`config.mk`:
```
export PLATFORM = ihp-sg13g2
export DESIGN_NAME = uart_tx_arbiter
export DESIGN_NICKNAME = d
export VERILOG_FILES = /design/src/rtl/uart_tx_arbiter.sv
export SDC_FILE = /design/constraint.sdc
export NUM_CORES = 1
export LEC_CHECK = 0
export BUFFER_PORTS_ARGS = -buffer_cell sg13g2_buf_2
export CORE_MARGIN = 24
export CORE_UTILIZATION = 50
export DETAILED_ROUTE_END_ITERATION = 10
export PLACE_DENSITY = 0.8
export REMOVE_ABC_BUFFERS = 1
export SYNTH_ARGS = -nofsm -noshare
export SYNTH_HDL_FRONTEND = slang
export SYNTH_SLANG_ARGS = --single-unit
```
`constraint.sdc`:
```
create_clock -name baud -period 2.06 [get_ports baud]
set_input_delay 0.515 -clock baud [delete_from_list [all_inputs] [get_ports baud]]
set_output_delay 0.515 -clock baud [all_outputs]
set_load 0.01 [all_outputs]
```
`src/rtl/uart_tx_arbiter.sv`:
```
// Round-robin arbiter granting NUM_REQ requesters access to a single UART transmitter.
// Optional transaction watchdog is enabled by defining UART_ARB_TIMEOUT_EN.
`ifndef NUM_DATA_BITS
`define NUM_DATA_BITS 8
`endif

// state     | meaning
// IDLE      | no transaction; grant the next requester in round-robin order
// ISSUE     | character latched; tx_write pulse is being launched
// WAIT_BUSY | waiting for the transmitter to report busy
// WAIT_DONE | waiting for the transmitter to report frame done
module uart_tx_arbiter #(
  parameter int NUM_REQ        = 4,
  parameter int DATA_W         = `NUM_DATA_BITS,
  parameter int TIMEOUT_CYCLES = 64
) (
  input  logic                      baud,
  input  logic                      reset,
  input  logic                      arb_enable,
  input  logic [NUM_REQ-1:0]        req,
  input  logic [NUM_REQ*DATA_W-1:0] req_data,
  output logic [NUM_REQ-1:0]        ack,
  output logic [NUM_REQ-1:0]        cpl,
  output logic                      cpl_err,
  output logic                      arb_busy,
  output logic                      tx_enable,
  output logic                      tx_write,
  output logic [DATA_W-1:0]         tx_data,
  input  logic                      tx_busy,
  input  logic                      tx_done,
  input  logic                      tx_error
);

  localparam int IDX_W = $clog2(NUM_REQ);

  if (NUM_REQ < 2 || NUM_REQ > 8 || TIMEOUT_CYCLES < 1) begin : g_param_err
    $error("uart_tx_arbiter: parameter out of range");
  end

  typedef enum logic [1:0] {IDLE, ISSUE, WAIT_BUSY, WAIT_DONE} state_t;

  state_t             state;
  logic [IDX_W-1:0]   rr_ptr;
  logic [IDX_W-1:0]   sel;
  logic [IDX_W-1:0]   sel_next;
  logic [IDX_W-1:0]   pick;
  logic               pick_valid;
  logic               to_hit;
  logic [DATA_W-1:0]  data_arr [NUM_REQ];

  for (genvar g = 0; g < NUM_REQ; g++) begin : g_unpack
    assign data_arr[g] = req_data[g*DATA_W +: DATA_W];
  end

  // Scan from the highest offset down so the lowest offset from rr_ptr wins.
  always_comb begin
    int j;
    j          = 0;
    pick_valid = 1'b0;
    pick       = '0;
    for (int k = NUM_REQ - 1; k >= 0; k--) begin
      j = int'(rr_ptr) + k;
      if (j >= NUM_REQ) j = j - NUM_REQ;
      if (req[IDX_W'(j)]) begin
        pick_valid = 1'b1;
        pick       = IDX_W'(j);
      end
    end
  end

  assign sel_next = (sel == IDX_W'(NUM_REQ - 1)) ? '0 : sel + 1'b1;
  assign arb_busy = (state != IDLE);

`ifdef UART_ARB_TIMEOUT_EN
  localparam int CNT_W = $clog2(TIMEOUT_CYCLES + 1);
  logic [CNT_W-1:0] to_cnt;
  logic             to_kill;
  logic             in_wait;

  assign in_wait = (state == WAIT_BUSY) || (state == WAIT_DONE);
  assign to_hit  = in_wait && (to_cnt == CNT_W'(TIMEOUT_CYCLES - 1));

  // to_kill mirrors the FSM's timeout branch so the transmitter reset lines up with cpl.
  always_ff @(posedge baud) begin
    if (reset) begin
      to_cnt  <= '0;
      to_kill <= 1'b0;
    end else begin
      to_kill <= to_hit && arb_enable && !tx_done;
      if (state == IDLE) to_cnt <= '0;
      else if (in_wait)  to_cnt <= to_cnt + 1'b1;
    end
  end

  assign tx_enable = arb_enable && !reset && !to_kill;
`else
  assign to_hit    = 1'b0;
  assign tx_enable = arb_enable && !reset;
`endif

  always_ff @(posedge baud) begin
    if (reset) begin
      state    <= IDLE;
      rr_ptr   <= '0;
      sel      <= '0;
      tx_data  <= '0;
      ack      <= '0;
      cpl      <= '0;
      cpl_err  <= 1'b0;
      tx_write <= 1'b0;
    end else begin
      ack      <= '0;
      cpl      <= '0;
      cpl_err  <= 1'b0;
      tx_write <= 1'b0;
      case (state)
        IDLE: begin
          if (arb_enable && pick_valid) begin
            sel       <= pick;
            tx_data   <= data_arr[pick];
            ack[pick] <= 1'b1;
            state     <= ISSUE;
          end
        end
        ISSUE: begin
          if (!arb_enable) begin
            cpl[sel] <= 1'b1;
            cpl_err  <= 1'b1;
            state    <= IDLE;
          end else begin
            tx_write <= 1'b1;
            state    <= WAIT_BUSY;
          end
        end
        WAIT_BUSY, WAIT_DONE: begin
          if (!arb_enable) begin
            cpl[sel] <= 1'b1;
            cpl_err  <= 1'b1;
            state    <= IDLE;
          end else if (tx_done) begin
            cpl[sel] <= 1'b1;
            cpl_err  <= tx_error;
            rr_ptr   <= sel_next;
            state    <= IDLE;
          end else if (to_hit) begin
            cpl[sel] <= 1'b1;
            cpl_err  <= 1'b1;
            rr_ptr   <= sel_next;
            state    <= IDLE;
          end else if (state == WAIT_BUSY && tx_busy) begin
            state <= WAIT_DONE;
          end
        end
        default: state <= IDLE;
      endcase
    end
  end

endmodule

```
# After elaboration in Yosys (flattened, before gate mapping)
# Index checks and enable logic that the tools add are counted.
[classes] reduce_logical=14 addsub=8 magnitude_cmp=13 n_eq_ne=6 muxes=48 bitwise=4
[ops] operator="$mux 2" n=15
[ops] operator="$mux 1" n=18
[ops] operator="$bmux 8 s2" n=1
[ops] operator="$lt 2x4->1 const B" n=4
[ops] operator="$mux 8" n=2
[ops] operator="$ge 3x3->1 const B" n=4
[ops] operator="$mux 4" n=3
[ops] operator="$bmux 1 s2" n=4
[ops] operator="$pmux 4 s2" n=1
[ops] operator="$sub 2x1->2 const B" n=4
[ops] operator="$add 2x2->3 const B" n=2
[ops] operator="$eq 2x2->1 const B" n=3
[ops] operator="$lt 2x3->1 const B" n=2
[ops] operator="$pmux 2 s3" n=1
[ops] operator="$logic_and 1x1->1" n=5
[ops] operator="$demux 1 s2" n=2
[ops] operator="$ge 2x1->1 const B" n=2
[ops] operator="$ne 4x4->1 const B" n=1
[ops] operator="$reduce_and 2->1" n=2
[ops] operator="$reduce_or 2->1" n=2
[ops] operator="$add 2x1->3 const B" n=1
[ops] operator="$ge 2x3->1 const B" n=1
[ops] operator="$not 1->1" n=3
[ops] operator="$not 2->3" n=1
[ops] operator="9 further kinds" n=9
[word_totals] register_bits=24 in_bits=42

# Longest topological paths before layout
# Gate-level depths: netlist of the first run.
[depth] word_depth=14 ltp_mapped=7 depth_no_buf=5

# Worst setup path before layout of the first run
# OpenSTA, ideal clock, no wires.
[synth_path] path_type="in2reg" startpoint="input reset" endpoint="register tx_data[4]" slack_ns=0.758 setup_time_ns=0.121 path_stages=7 arrival_time_ns=1.181 cell_sequence="buf_4 inv_8 nand4_1 buf_4 nor4_2 o21ai_1 nand3_1"
[synth_lines] element="start: declaration" line="18" text="input logic reset,"
[synth_lines] element="end signal: assignment" line="120" text="tx_data <= data_arr[pick];"
[synth_lines] element="end: declaration" line="28" text="output logic [DATA_W-1:0] tx_data,"

# Worst setup path after layout of the first run
[layout_path] startpoint="input req[3]" endpoint="register tx_data[4]"
[layout_via] elab_chain_len=11 elab_cells_between_ends=26
[layout_lines] element="start: declaration" line="20" text="input logic [NUM_REQ-1:0] req,"
[layout_lines] element="$bmux 1 s2" line="64" text="if (req[IDX_W'(j)]) begin"
[layout_lines] element="$mux 1 (implied by the code) (2 in a row)" line="64"
[layout_lines] element="$mux 2 (4 in a row)" line="64"
[layout_lines] element="$not 2->3 (implied by the code)" line="120"
[layout_lines] element="$bmux 8 s2" line="120"
[layout_lines] element="$mux 8 (implied by the code) (2 in a row)" line="120"
# Parallel ways exist; a longest one is shown, timed or not. The select of a mux whose other input is x is not followed.
# A chain may end at the register's enable or synchronous reset.

==> summary.txt, run 1 <==
Floorplan
  – N_taps: 0
  – Floorplan row count: 18
  – Die area: 0.0148 mm^2
  – Chip width: 122 um
  – Initial Util: 54.1%
  – I/O Pins: 62
  – Height of the die: 122 um
  – Core area: 0.00500 mm^2

Placed design
  – DP HPWL: 5.06 mm
  – Gpl congestion: 0.522
  – Placed inst area: 0.00339 mm^2
  – # port buffers: 61

Routing
  – Drt wl/cell: 21.3 um
  – Via density: 5.13
  – Antenna viol nets, final: 0
  – # DRC: 0
  – Metal2 wire length: 3.08 mm
  – Initial drt markers: 94
  – Final wirelength: 5.99 mm
  – DR WL Metal3: 2.76 mm
  – DR pass1 iterations: 4
  – Metal4 Wirelength: 148 um
  – Via Count: 1,441

Worst setup path
  – Kind of critical path: input port to register
  – Setup crit start kind: input port
  – CP max stage delay: 0.45 ns
  – CP Cell Sequence: buf_2 -> or4_2 -> nand4_1 -> nor4_2 -> o21ai_1 -> nand3_1
  – Worst EP required: 2.13 ns
  – Register-to-Register Path Depth: 5
  – Worst EP arrival: 1.62 ns
  – Critical-path top delay cell: nor4_2
  – CP max FO: 8
  – R2r setup slk: 0.68 ns
  – Critical Path End Type: register
  – Worst R2R Start: state[0]
  – Worst R2R End: tx_data[4]

Global routing
  – Largest net degree at the start of global routing: 9
  – Vias in the first global route: 1,452
  – All-layer global routing usage: 5.63%
  – GRT overflow: 0
  – Initial antenna violation count: 0
  – Global-route wire length before repair: 9.06 mm

Clocking
  – Post-CTS Setup Bufs: 0
  – Number of clock sinks seen by CTS: 24
  – TritonCTS clock tree: done
  – CTS buffer count: 5
  – Clock Tree Root: buf_4
  – Clock insertion delay at the later pin of the skew report: 0.19 ns
  – CTS resizes: 0
  – CTS H-tree depth: 2
  – Hold_buf cts: 0
  – CTS clock-pin slew for the worst setup and hold paths: 0.04 ns
  – Clock buffer depth: 2

Timing
  – Pins Over Slew Limit: 0
  – Final setup violation count: 0
  – Fin Clk Skew: 0.00346 ns
  – Final period utilization: 75.4%
  – Max-fanout violation count: 0
  – Fin Hold WS: 0.324 ns
  – Post-route setup TNS: 0 ns
  – Slew margin rel.: 81.3%
  – Final Hold Vio Count: 0
  – Highest achievable clock rate: 644 MHz
  – Worst Tran Pin Value: 0.470 ns
  – RSZ-0062 raised after global routing: no
  – Fin crit period: 1.55 ns

Power and ir drop
  – Net switching power: 0.167 mW
  – Static leakage: 110 nW
  – Clock Power Share: 18.7%
  – Peak VDD IR: 2.46 mV
  – Pwr/cell area: 280 mW/mm^2
  – Switching share of power: 17.2%
  – Reg power frac: 68.2%
  – Combinational share of power: 13.1%
  – Total internal power: 0.805 mW

Outcome
  – Outcome: finished clean

Final layout
  – Commonest non-fill, non-tap cells in the layout: 61 x buf_2, 25 x inv_1, 25 x a21oi_1
  – Antenna cells: 0
  – Layout Cell Area excl Fill: 0.00347 mm^2
  – Synthesis-to-layout area growth: 28.2%
  – Share of cells above drive strength 1: 24.9%
  – NumNets Final: 325
  – Commonest non-fill, non-tap cell in the layout: buf_2

Logic synthesis
  – Post-Syn Area: 0.00271 mm^2
  – Syn_area_per_cell: 14.3 um^2
  – Register area share after synthesis: 43.5%
  – #FFs+latches synth: 24
  – Synth cell types: 25
  – Synth Warn #: 1
  – Mapped Cells: 189

Min path
  – Hold WC Path Type: register to register
  – Min-Delay Path Depth: 2
  – Min-Delay Startpoint: tx_data[0]
  – Hold Path End: tx_data[0]

Job
  – Max-cap violations: 0
metrics by stage:
step	power [mW]	setup slack (ns)	utilization (%)	instances
after detailed placement	0.799	0.304	67.9	276
after CTS	0.979	0.503	69.4	281
final	0.972	0.506	69.4	281
after floorplan	0.733	0.598	-	201
after global routing	1.01	0.411	69.4	281
after global placement	0.796	0.382	67.9	276
layer usage:
| layer | global-route usage (%) | share of wire (%) |
|---|---|---|
| Metal4 | 0 | 2.5 |
| Metal3 | 9.00 | 46 |
| Metal5 | 0 | 0 |
| Metal2 | 14.1 | 51 |
flip-flops by register name (all words and copies together), names as in the netlist:
register,cells
ack,4
cpl,4
cpl_err,1
rr_ptr,2
sel,2
state,2
tx_data,8
tx_write,1
power groups by stage:
stage / clock [mW] / sequential (mW) / combinational, mW
6_report: 0.182 / 0.663 / 0.128
5_1_grt: 0.205 / 0.664 / 0.143
4_1_cts: 0.188 / 0.663 / 0.128
3_5_place_dp: 0 / 0.671 / 0.128
3_3_place_gp: 0 / 0.670 / 0.126
2_1_floorplan: 0 / 0.673 / 0.0596
critical path: cells and delay by family:
kind / cells / cell delay [ns]
AO/OA/AOI/OAI: 1 / 0.12
buffers and inverters: 1 / 0.08
AND/OR/NAND/NOR: 4 / 0.91
cell usage after synthesis:
library cell | number | area [um^2]
a21oi_1 | 25 | 227
inv_1 | 25 | 136
dfrbpq_1 | 24 | 1180
o21ai_1 | 18 | 163
and3_1 | 17 | 216
nand3_1 | 17 | 154
nor2_1 | 10 | 72.6
nor2b_1 | 8 | 72.6
nor3_1 | 8 | 72.6
buf_4 | 6 | 87.1
nand2_1 | 6 | 43.5
and2_1 | 5 | 45.4
buf_2 | 5 | 45.4
nand2b_1 | 3 | 27.2
or4_1 | 2 | 29.0
a221oi_1 | 1 | 14.5
inv_8 | 1 | 18.1
nand3b_1 | 1 | 12.7
nand4_1 | 1 | 10.9
nor2_2 | 1 | 10.9
nor4_1 | 1 | 10.9
nor4_2 | 1 | 21.8
or4_2 | 1 | 16.3
tiehi | 1 | 7.26
xnor2_1 | 1 | 14.5
worst max-delay path by stage:
stage / from / endpoint / slack [ns] / cells past startpoint
after CTS: req[3] / tx_data[4] / 0.50 / 6
final: req[3] / tx_data[4] / 0.51 / 6
after global routing: req[3] / tx_data[1] / 0.41 / 6
after detailed placement: req[3] / tx_data[4] / 0.30 / 6
after floorplan: req[0] / sel[0] / 0.60 / 5
after global placement: req[3] / tx_data[4] / 0.38 / 6
cell type report:
| cell class | count | area [um^2] |
|---|---|---|
| Inverter | 26 | 154 |
| Multi-Input combinational cell | 127 | 1240 |
| Fill cell | 276 | 1530 |
| Tie cell | 24 | 174 |
| Sequential cell | 24 | 1180 |
| Timing Repair Buffer | 75 | 655 |
| Clock buffer | 5 | 72.6 |
kinds of logic (layout without fill, tap and decap cells):
| logic type | Yosys count | in the layout | share of synthesized area [%] |
|---|---|---|---|
| DFF | 24 | 24 | 43.5 |
| other | 1 | 24 | 0.268 |
| and+or+nand+nor | 82 | 82 | 30.2 |
| buffers and inverters | 37 | 106 | 10.6 |
| AOI/OAI and AO/OA | 44 | 44 | 15.0 |
| xor gates and xnor gates | 1 | 1 | 0.537 |
(Power assumes the default switching activity.)
==> run 2: changes to the inputs <==
==> constraint.sdc (replaced) <==
create_clock -name baud -period 1.46 [get_ports baud]
set_input_delay 0.365 -clock baud [delete_from_list [all_inputs] [get_ports baud]]
set_output_delay 0.365 -clock baud [all_outputs]
set_load 0.01 [all_outputs]
==> run 2 against run 1 <==
Against the previous run: count of clock-buffer cells in the layout is the same; hold slack lost 0.017 ns; sequential share of layout area shrank 0.61 points; largest cell class unchanged.
==> summary.txt, run 2 (synthesis results as in run 1) <==
Final layout
  – Synthesis-to-layout area growth: 30.5%
  – Commonest non-fill, non-tap cells in the layout: 64 x buf_2, 25 x inv_1, 25 x a21oi_1
  – Total area of sequential cells: 0.00118 mm^2 (unchanged)
  – Final core occ: 70.7% (+1.3 points)
  – Commonest non-fill, non-tap cell in the layout: buf_2
  – Area of the multi-input gates: 0.00124 mm^2 (unchanged)
  – Fin cells: 289 (+2.8%)
  – Share of cells above drive strength 1: 25.3% (+0.35 points)
  – Biggest regs: tx_data x8, ack x4, cpl x4
  – Antenna cells: 0 (unchanged)
  – NumNets Final: 333 (+2.5%)
  – Fill count: 282 (+2.2%)
  – Largest Register: tx_data
  – Layout Cell Area excl Fill: 0.00353 mm^2 (+1.8%)
  – Number of flip-flops in the largest register: 8 (unchanged)

Power and ir drop
  – Reg power frac: 67.8% (-0.4 points)
  – Tot Pwr: 1.38 mW (+42%)
  – Combinational share of power: 13.3% (+0.2 points)
  – Clock Power Share: 18.9% (+0.2 points)
  – Static leakage: 104 nW (-6.2%)
  – Switching share of power: 17.5% (+0.32 points)
  – Pwr/cell area: 391 mW/mm^2 (+39%)
  – Net switching power: 0.242 mW (+45%)
  – Total internal power: 1.14 mW (+41%)
  – Peak VDD IR: 4.09 mV (+66%)

Min path
  – Min-Delay Startpoint: sel[1]
  – Hold WC Path Type: register to register

Clocking
  – CTS clock-pin slew for the worst setup and hold paths: 0.04 ns (about the same)
  – CTS H-tree depth: 2 (unchanged)
  – CTS resizes: 0 (unchanged)
  – Clock Tree Root: buf_4
  – Clock buffer depth: 2 (unchanged)
  – Post-CTS Setup Bufs: 0 (unchanged)
  – TritonCTS clock tree: done
  – Hold_buf cts: 0 (unchanged)
  – Clock insertion delay at the later pin of the skew report: 0.19 ns (about the same)
  – Number of clock sinks seen by CTS: 24 (unchanged)
  – CTS buffer count: 5 (unchanged)

Worst setup path
  – Setup crit start kind: input port
  – Worst Setup SP: req[0]
  – Kind of critical path: input port to register
  – Worst EP arrival: 1.35 ns (-0.27 ns)
  – Worst R2R Start: rr_ptr[1]
  – Worst R2R End: tx_data[1]
  – Register-to-Register Path Depth: 7 (+2)
  – CP max FO: 8 (unchanged)
  – Worst EP required: 1.53 ns (-0.60 ns)
  – R2r setup slk: 0.18 ns (-0.50 ns)
  – Crit path to: tx_data[1]
  – Critical Path End Type: register

Global routing
  – Largest net degree at the start of global routing: 9 (unchanged)
  – Initial antenna violation count: 0 (unchanged)
  – GRT overflow: 0 (unchanged)
  – All-layer global routing usage: 5.99% (+0.35 points)
  – Vias in the first global route: 1,476 (+1.7%)
  – Global-route wire length before repair: 9.58 mm (+5.6%)

Floorplan
  – Chip width: 122 um (unchanged)
  – N_taps: 0 (unchanged)
  – Core area: 0.00500 mm^2 (unchanged)
  – Height of the die: 122 um (unchanged)
  – Floorplan row count: 18 (unchanged)
  – Initial Util: 54.1% (unchanged)
  – Die area: 0.0148 mm^2 (unchanged)
  – I/O Pins: 62 (unchanged)

Placed design
  – DP HPWL: 5.16 mm (+2.0%)
  – # port buffers: 61 (unchanged)
  – Worst slack, placed: -0.0227 ns (-0.327 ns)
  – Placed cell count: 284 (+2.9%)
  – Gpl congestion: 0.521 (-0.19%)
  – Placed inst area: 0.00346 mm^2 (+1.9%)

Routing
  – DR pass1 iterations: 4 (unchanged)
  – Via Count: 1,480 (+2.7%)
  – Via density: 5.12 (-0.14%)
  – # DRC: 0 (unchanged)
  – Final wirelength: 6.22 mm (+3.8%)
  – Initial drt markers: 106 (+13%)
  – Antenna viol nets, final: 0 (unchanged)
  – Drt wl/cell: 21.5 um (+0.88%)

Timing
  – Fin Clk Skew: 0.00521 ns (+0.00175 ns)
  – RSZ-0062 raised after global routing: no
  – Post-route setup TNS: 0 ns (unchanged)
  – Highest achievable clock rate: 779 MHz
  – Fin crit period: 1.28 ns
  – Worst setup margin: 0.177 ns (-0.330 ns)
  – Final Hold Vio Count: 0 (unchanged)
  – Slew margin rel.: 90.1% (+8.9 points)
  – Final setup violation count: 0 (unchanged)
  – Pins Over Slew Limit: 0 (unchanged)
  – Worst Tran Pin Value: 0.247 ns (-0.222 ns)
  – Max-fanout violation count: 0 (unchanged)
  – Final period utilization: 87.9%
  – Fin Hold WS: 0.307 ns (-0.0167 ns)

Outcome
  – Outcome: finished clean

Job
  – Max-cap violations: 0 (unchanged)
-- run 2: cell types whose count changed in the layout (fill, tap and decap cells not counted), sizes merged --
| cell | before | now |
|---|---|---|
| buf | 80 | 88 |
-- run 2: worst min path at each step --
| stage | slack [ns] | endpoint | cells past startpoint |
|---|---|---|---|
| 3_3_place_gp | 0.30 | tx_data[4] | 2 |
| 6_report | 0.31 | cpl[0] | 1 |
| 5_1_grt | 0.33 | cpl[0] | 1 |
| 2_1_floorplan | 0.28 | cpl[0] | 1 |
| 4_1_cts | 0.32 | cpl[0] | 1 |
| 3_5_place_dp | 0.30 | cpl[0] | 1 |
-- run 2: layer usage --
| metal | wire [um] | share of wire (%) | vias up | global-route usage, % |
|---|---|---|---|---|
| Metal5 | 0 | 0 | - | 0 |
| Metal4 | 165 | 2.7 | 0 | 0.0970 |
| Metal3 | 2770 | 45 | 30 | 9.40 |
| Metal2 | 3280 | 53 | 615 | 15.1 |
| Metal1 | - | - | 835 | - |
-- run 2: critical path: stages --
cell     delay [ns]
buf_2          0.08
nor2b_1        0.08
or4_1          0.28
buf_2          0.12
buf_1          0.13
and3_1         0.12
o21ai_1        0.09
nand3_1        0.09
-- run 2: cell type report --
type	instances	share of cell area, %
timing repair buffer	83	20.3
multi-input combinational	127	35.0
tie	24	4.93
inverter	26	4.37
clock buffer	5	2.06
sequential	24	33.3
-- run 2: power by group through the flow --
stage	sequential [mW]	clock (mW)	combinational, mW
2_1_floorplan	0.950	0	0.0841
3_3_place_gp	0.945	0	0.179
3_5_place_dp	0.946	0	0.183
4_1_cts	0.934	0.271	0.184
5_1_grt	0.936	0.292	0.206
6_report	0.935	0.261	0.184
==> run 3: changes to the inputs <==
--- a/config.mk
+++ b/config.mk
@@ -6,11 +6,15 @@
 export NUM_CORES = 1
 export LEC_CHECK = 0
 export BUFFER_PORTS_ARGS = -buffer_cell sg13g2_buf_2
+export CELL_PAD_IN_SITES_DETAIL_PLACEMENT = 1
+export CELL_PAD_IN_SITES_GLOBAL_PLACEMENT = 2
 export CORE_MARGIN = 24
-export CORE_UTILIZATION = 50
+export CORE_UTILIZATION = 30
 export DETAILED_ROUTE_END_ITERATION = 10
-export PLACE_DENSITY = 0.8
+export PLACE_DENSITY_LB_ADDON = 0.1
 export REMOVE_ABC_BUFFERS = 1
+export SETUP_SLACK_MARGIN = 0.3
+export SLEW_MARGIN = 20
 export SYNTH_ARGS = -nofsm -noshare
 export SYNTH_HDL_FRONTEND = slang
 export SYNTH_SLANG_ARGS = --single-unit
==> run 3 against run 2 <==
Against the previous run: sequential share of layout area is 3.9 points lower; combinational power is 33% higher; via count is 8.5% higher; final cell count is 5.9% higher; routed wire length is 19% higher; hold slack better by 0.0051 ns; setup slack better by 0.13 ns; register-to-register slack better by 0.15 ns; power is 5.2% higher; final area is 13% higher; fmax is 11% higher; critical endpoint unchanged.
==> summary.txt, run 3 (synthesis results as in run 1) <==
Clocking
  – TritonCTS clock tree: done
  – CTS H-tree depth: 2 (unchanged)
  – Clock buffer depth: 2 (unchanged)
  – Hold_buf cts: 0 (unchanged)
  – CTS clock-pin slew for the worst setup and hold paths: 0.05 ns (about the same)
  – Clock insertion delay at the later pin of the skew report: 0.20 ns (about the same)
  – Number of clock sinks seen by CTS: 24 (unchanged)
  – CTS buffer count: 5 (unchanged)
  – Clock Tree Root: buf_4

Final layout
  – Biggest regs: tx_data x8, ack x4, cpl x4
  – Antenna cells: 0 (unchanged)
  – NumNets Final: 350 (+5.1%)
  – Number of flip-flops in the largest register: 8 (unchanged)
  – Fill count: 638 (+130%)
  – Commonest non-fill, non-tap cells in the layout: 66 x buf_2, 24 x inv_1, 24 x tiehi
  – Final core occ: 46.7% (-24 points)
  – Largest Register: tx_data
  – Synthesis-to-layout area growth: 48.1%
  – Commonest non-fill, non-tap cell in the layout: buf_2
  – Share of cells above drive strength 1: 34.3% (+9.1 points)

Routing
  – Final wirelength: 7.39 mm (+19%)
  – Via density: 5.25 (+2.5%)
  – DR WL Metal3: 3.30 mm (+19%)
  – Via Count: 1,606 (+8.5%)
  – # DRC: 0 (unchanged)
  – Drt wl/cell: 24.1 um (+12%)
  – Metal2 wire length: 4.05 mm (+24%)
  – Initial drt markers: 84 (-21%)
  – Metal4 Wirelength: 33 um (-80%)
  – Antenna viol nets, final: 0 (unchanged)
  – DR pass1 iterations: 4 (unchanged)

Power and ir drop
  – Peak VDD IR: 2.66 mV (-35%)
  – Pwr/cell area: 362 mW/mm^2 (-7.3%)
  – Static leakage: 279 nW (+170%)
  – Tot Pwr: 1.45 mW (+5.2%)

Floorplan
  – Core area: 0.00858 mm^2 (+72%)
  – Floorplan row count: 24 (+6)
  – I/O Pins: 62 (unchanged)
  – Die area: 0.0204 mm^2 (+38%)
  – Chip width: 143 um (+18%)
  – Height of the die: 143 um (+18%)
  – N_taps: 0 (unchanged)
  – Initial Util: 31.5% (-23 points)

Global routing
  – GRT overflow: 0 (unchanged)
  – Global-route wire length before repair: 10.7 mm (+12%)
  – Vias in the first global route: 1,684 (+14%)
  – Initial antenna violation count: 0 (unchanged)
  – Largest net degree at the start of global routing: 9 (unchanged)
  – All-layer global routing usage: 4.77% (-1.2 points)

Worst setup path
  – Setup crit start kind: input port
  – CP max FO: 6 (-2)
  – Worst EP required: 1.54 ns (about the same)
  – Kind of critical path: input port to register
  – Worst EP arrival: 1.23 ns (-0.12 ns)
  – Worst R2R Start: rr_ptr[1]
  – Critical Path End Type: register
  – Worst Setup SP: req[0]

Timing
  – Fin Hold WS: 0.312 ns (+0.00507 ns)
  – Final period utilization: 79.1% (-8.8 points)
  – Max-fanout violation count: 0 (unchanged)
  – Highest achievable clock rate: 866 MHz (+11%)
  – Fin Clk Skew: 0.00943 ns (+0.00422 ns)
  – Fin crit period: 1.15 ns (-0.129 ns)
  – Worst Tran Pin Value: 0.262 ns (+0.0144 ns)
  – Slew margin rel.: 89.6% (-0.57 points)
  – Final Hold Vio Count: 0 (unchanged)
  – Final setup violation count: 0 (unchanged)
  – Pins Over Slew Limit: 0 (unchanged)
  – RSZ-0062 raised after global routing: yes

Placed design
  – Gpl congestion: 0.526 (+1.1%)
  – DP HPWL: 5.72 mm (+11%)
  – # port buffers: 61 (unchanged)

Min path
  – Min-Delay Startpoint: tx_data[1]
  – Hold WC Path Type: register to register

Outcome
  – Outcome: finished clean

Job
  – Max-cap violations: 0 (unchanged)
## run 3: changes by cell type in the layout (fill, tap and decap cells not counted), sizes merged
| cell | delta |
|---|---|
| buf | +17 |
## run 3: worst max-delay path: stages
cell	delay, ns
buf_16	0.06
nor2b_2	0.08
or4_1	0.28
buf_8	0.12
buf_8	0.08
and3_1	0.09
o21ai_1	0.08
nand3_1	0.08
## run 3: path summary, 6_finish.rpt
check	end	slack (ns)	depth (start not counted)
setup / recovery	tx_data[1]	0.31	8
hold reg to reg	tx_data[1]	0.31	2
setup reg to reg	sel[0]	0.33	7
hold / removal	tx_data[1]	0.31	2
## run 3: where the power goes
part           total (mW)  internal [mW]  switching (mW)
registers           0.935          0.924          0.0102
clock network       0.271          0.126           0.144
logic               0.245          0.133           0.112
total                1.45           1.18           0.266
## run 3: what timing repair did
action	in CTS	in global routing
setup endpoints to repair	8	11
setup buffers	4	15
hold endpoints to repair	0	0
gates resized for setup	12	32
pin swaps	8	26
## run 3: final cells by class
| cell class | count | area [um^2] | share of cell area (%) |
|---|---|---|---|
| inverters | 26 | 156 | 3.89 |
| tie cells | 24 | 174 | 4.35 |
| repair buffers | 100 | 1140 | 28.4 |
| multi-input cells | 127 | 1280 | 32.1 |
| clock buffers | 5 | 72.6 | 1.81 |
| flip-flops and latches | 24 | 1180 | 29.4 |
## run 3: metal layers
layer,GRT usage (%),share of wire (%),up-vias
Metal1,-,-,873
Metal2,11.4,55,729
Metal5,0,0,-
Metal4,0,0.45,0
Metal3,8.04,45,4
## run 3: stage by stage
step           worst slack (ns)  std cells  cell area, um^2  TNS [ns]
3_3_place_gp             0.0141        282             3450         0
3_5_place_dp            -0.0466        282             3450    -0.135
4_1_cts                   0.286        291             3640         0
2_1_floorplan             0.148        201             2740         0
5_1_grt                   0.278        306             4010         0
6_report                  0.306        306             4010         0
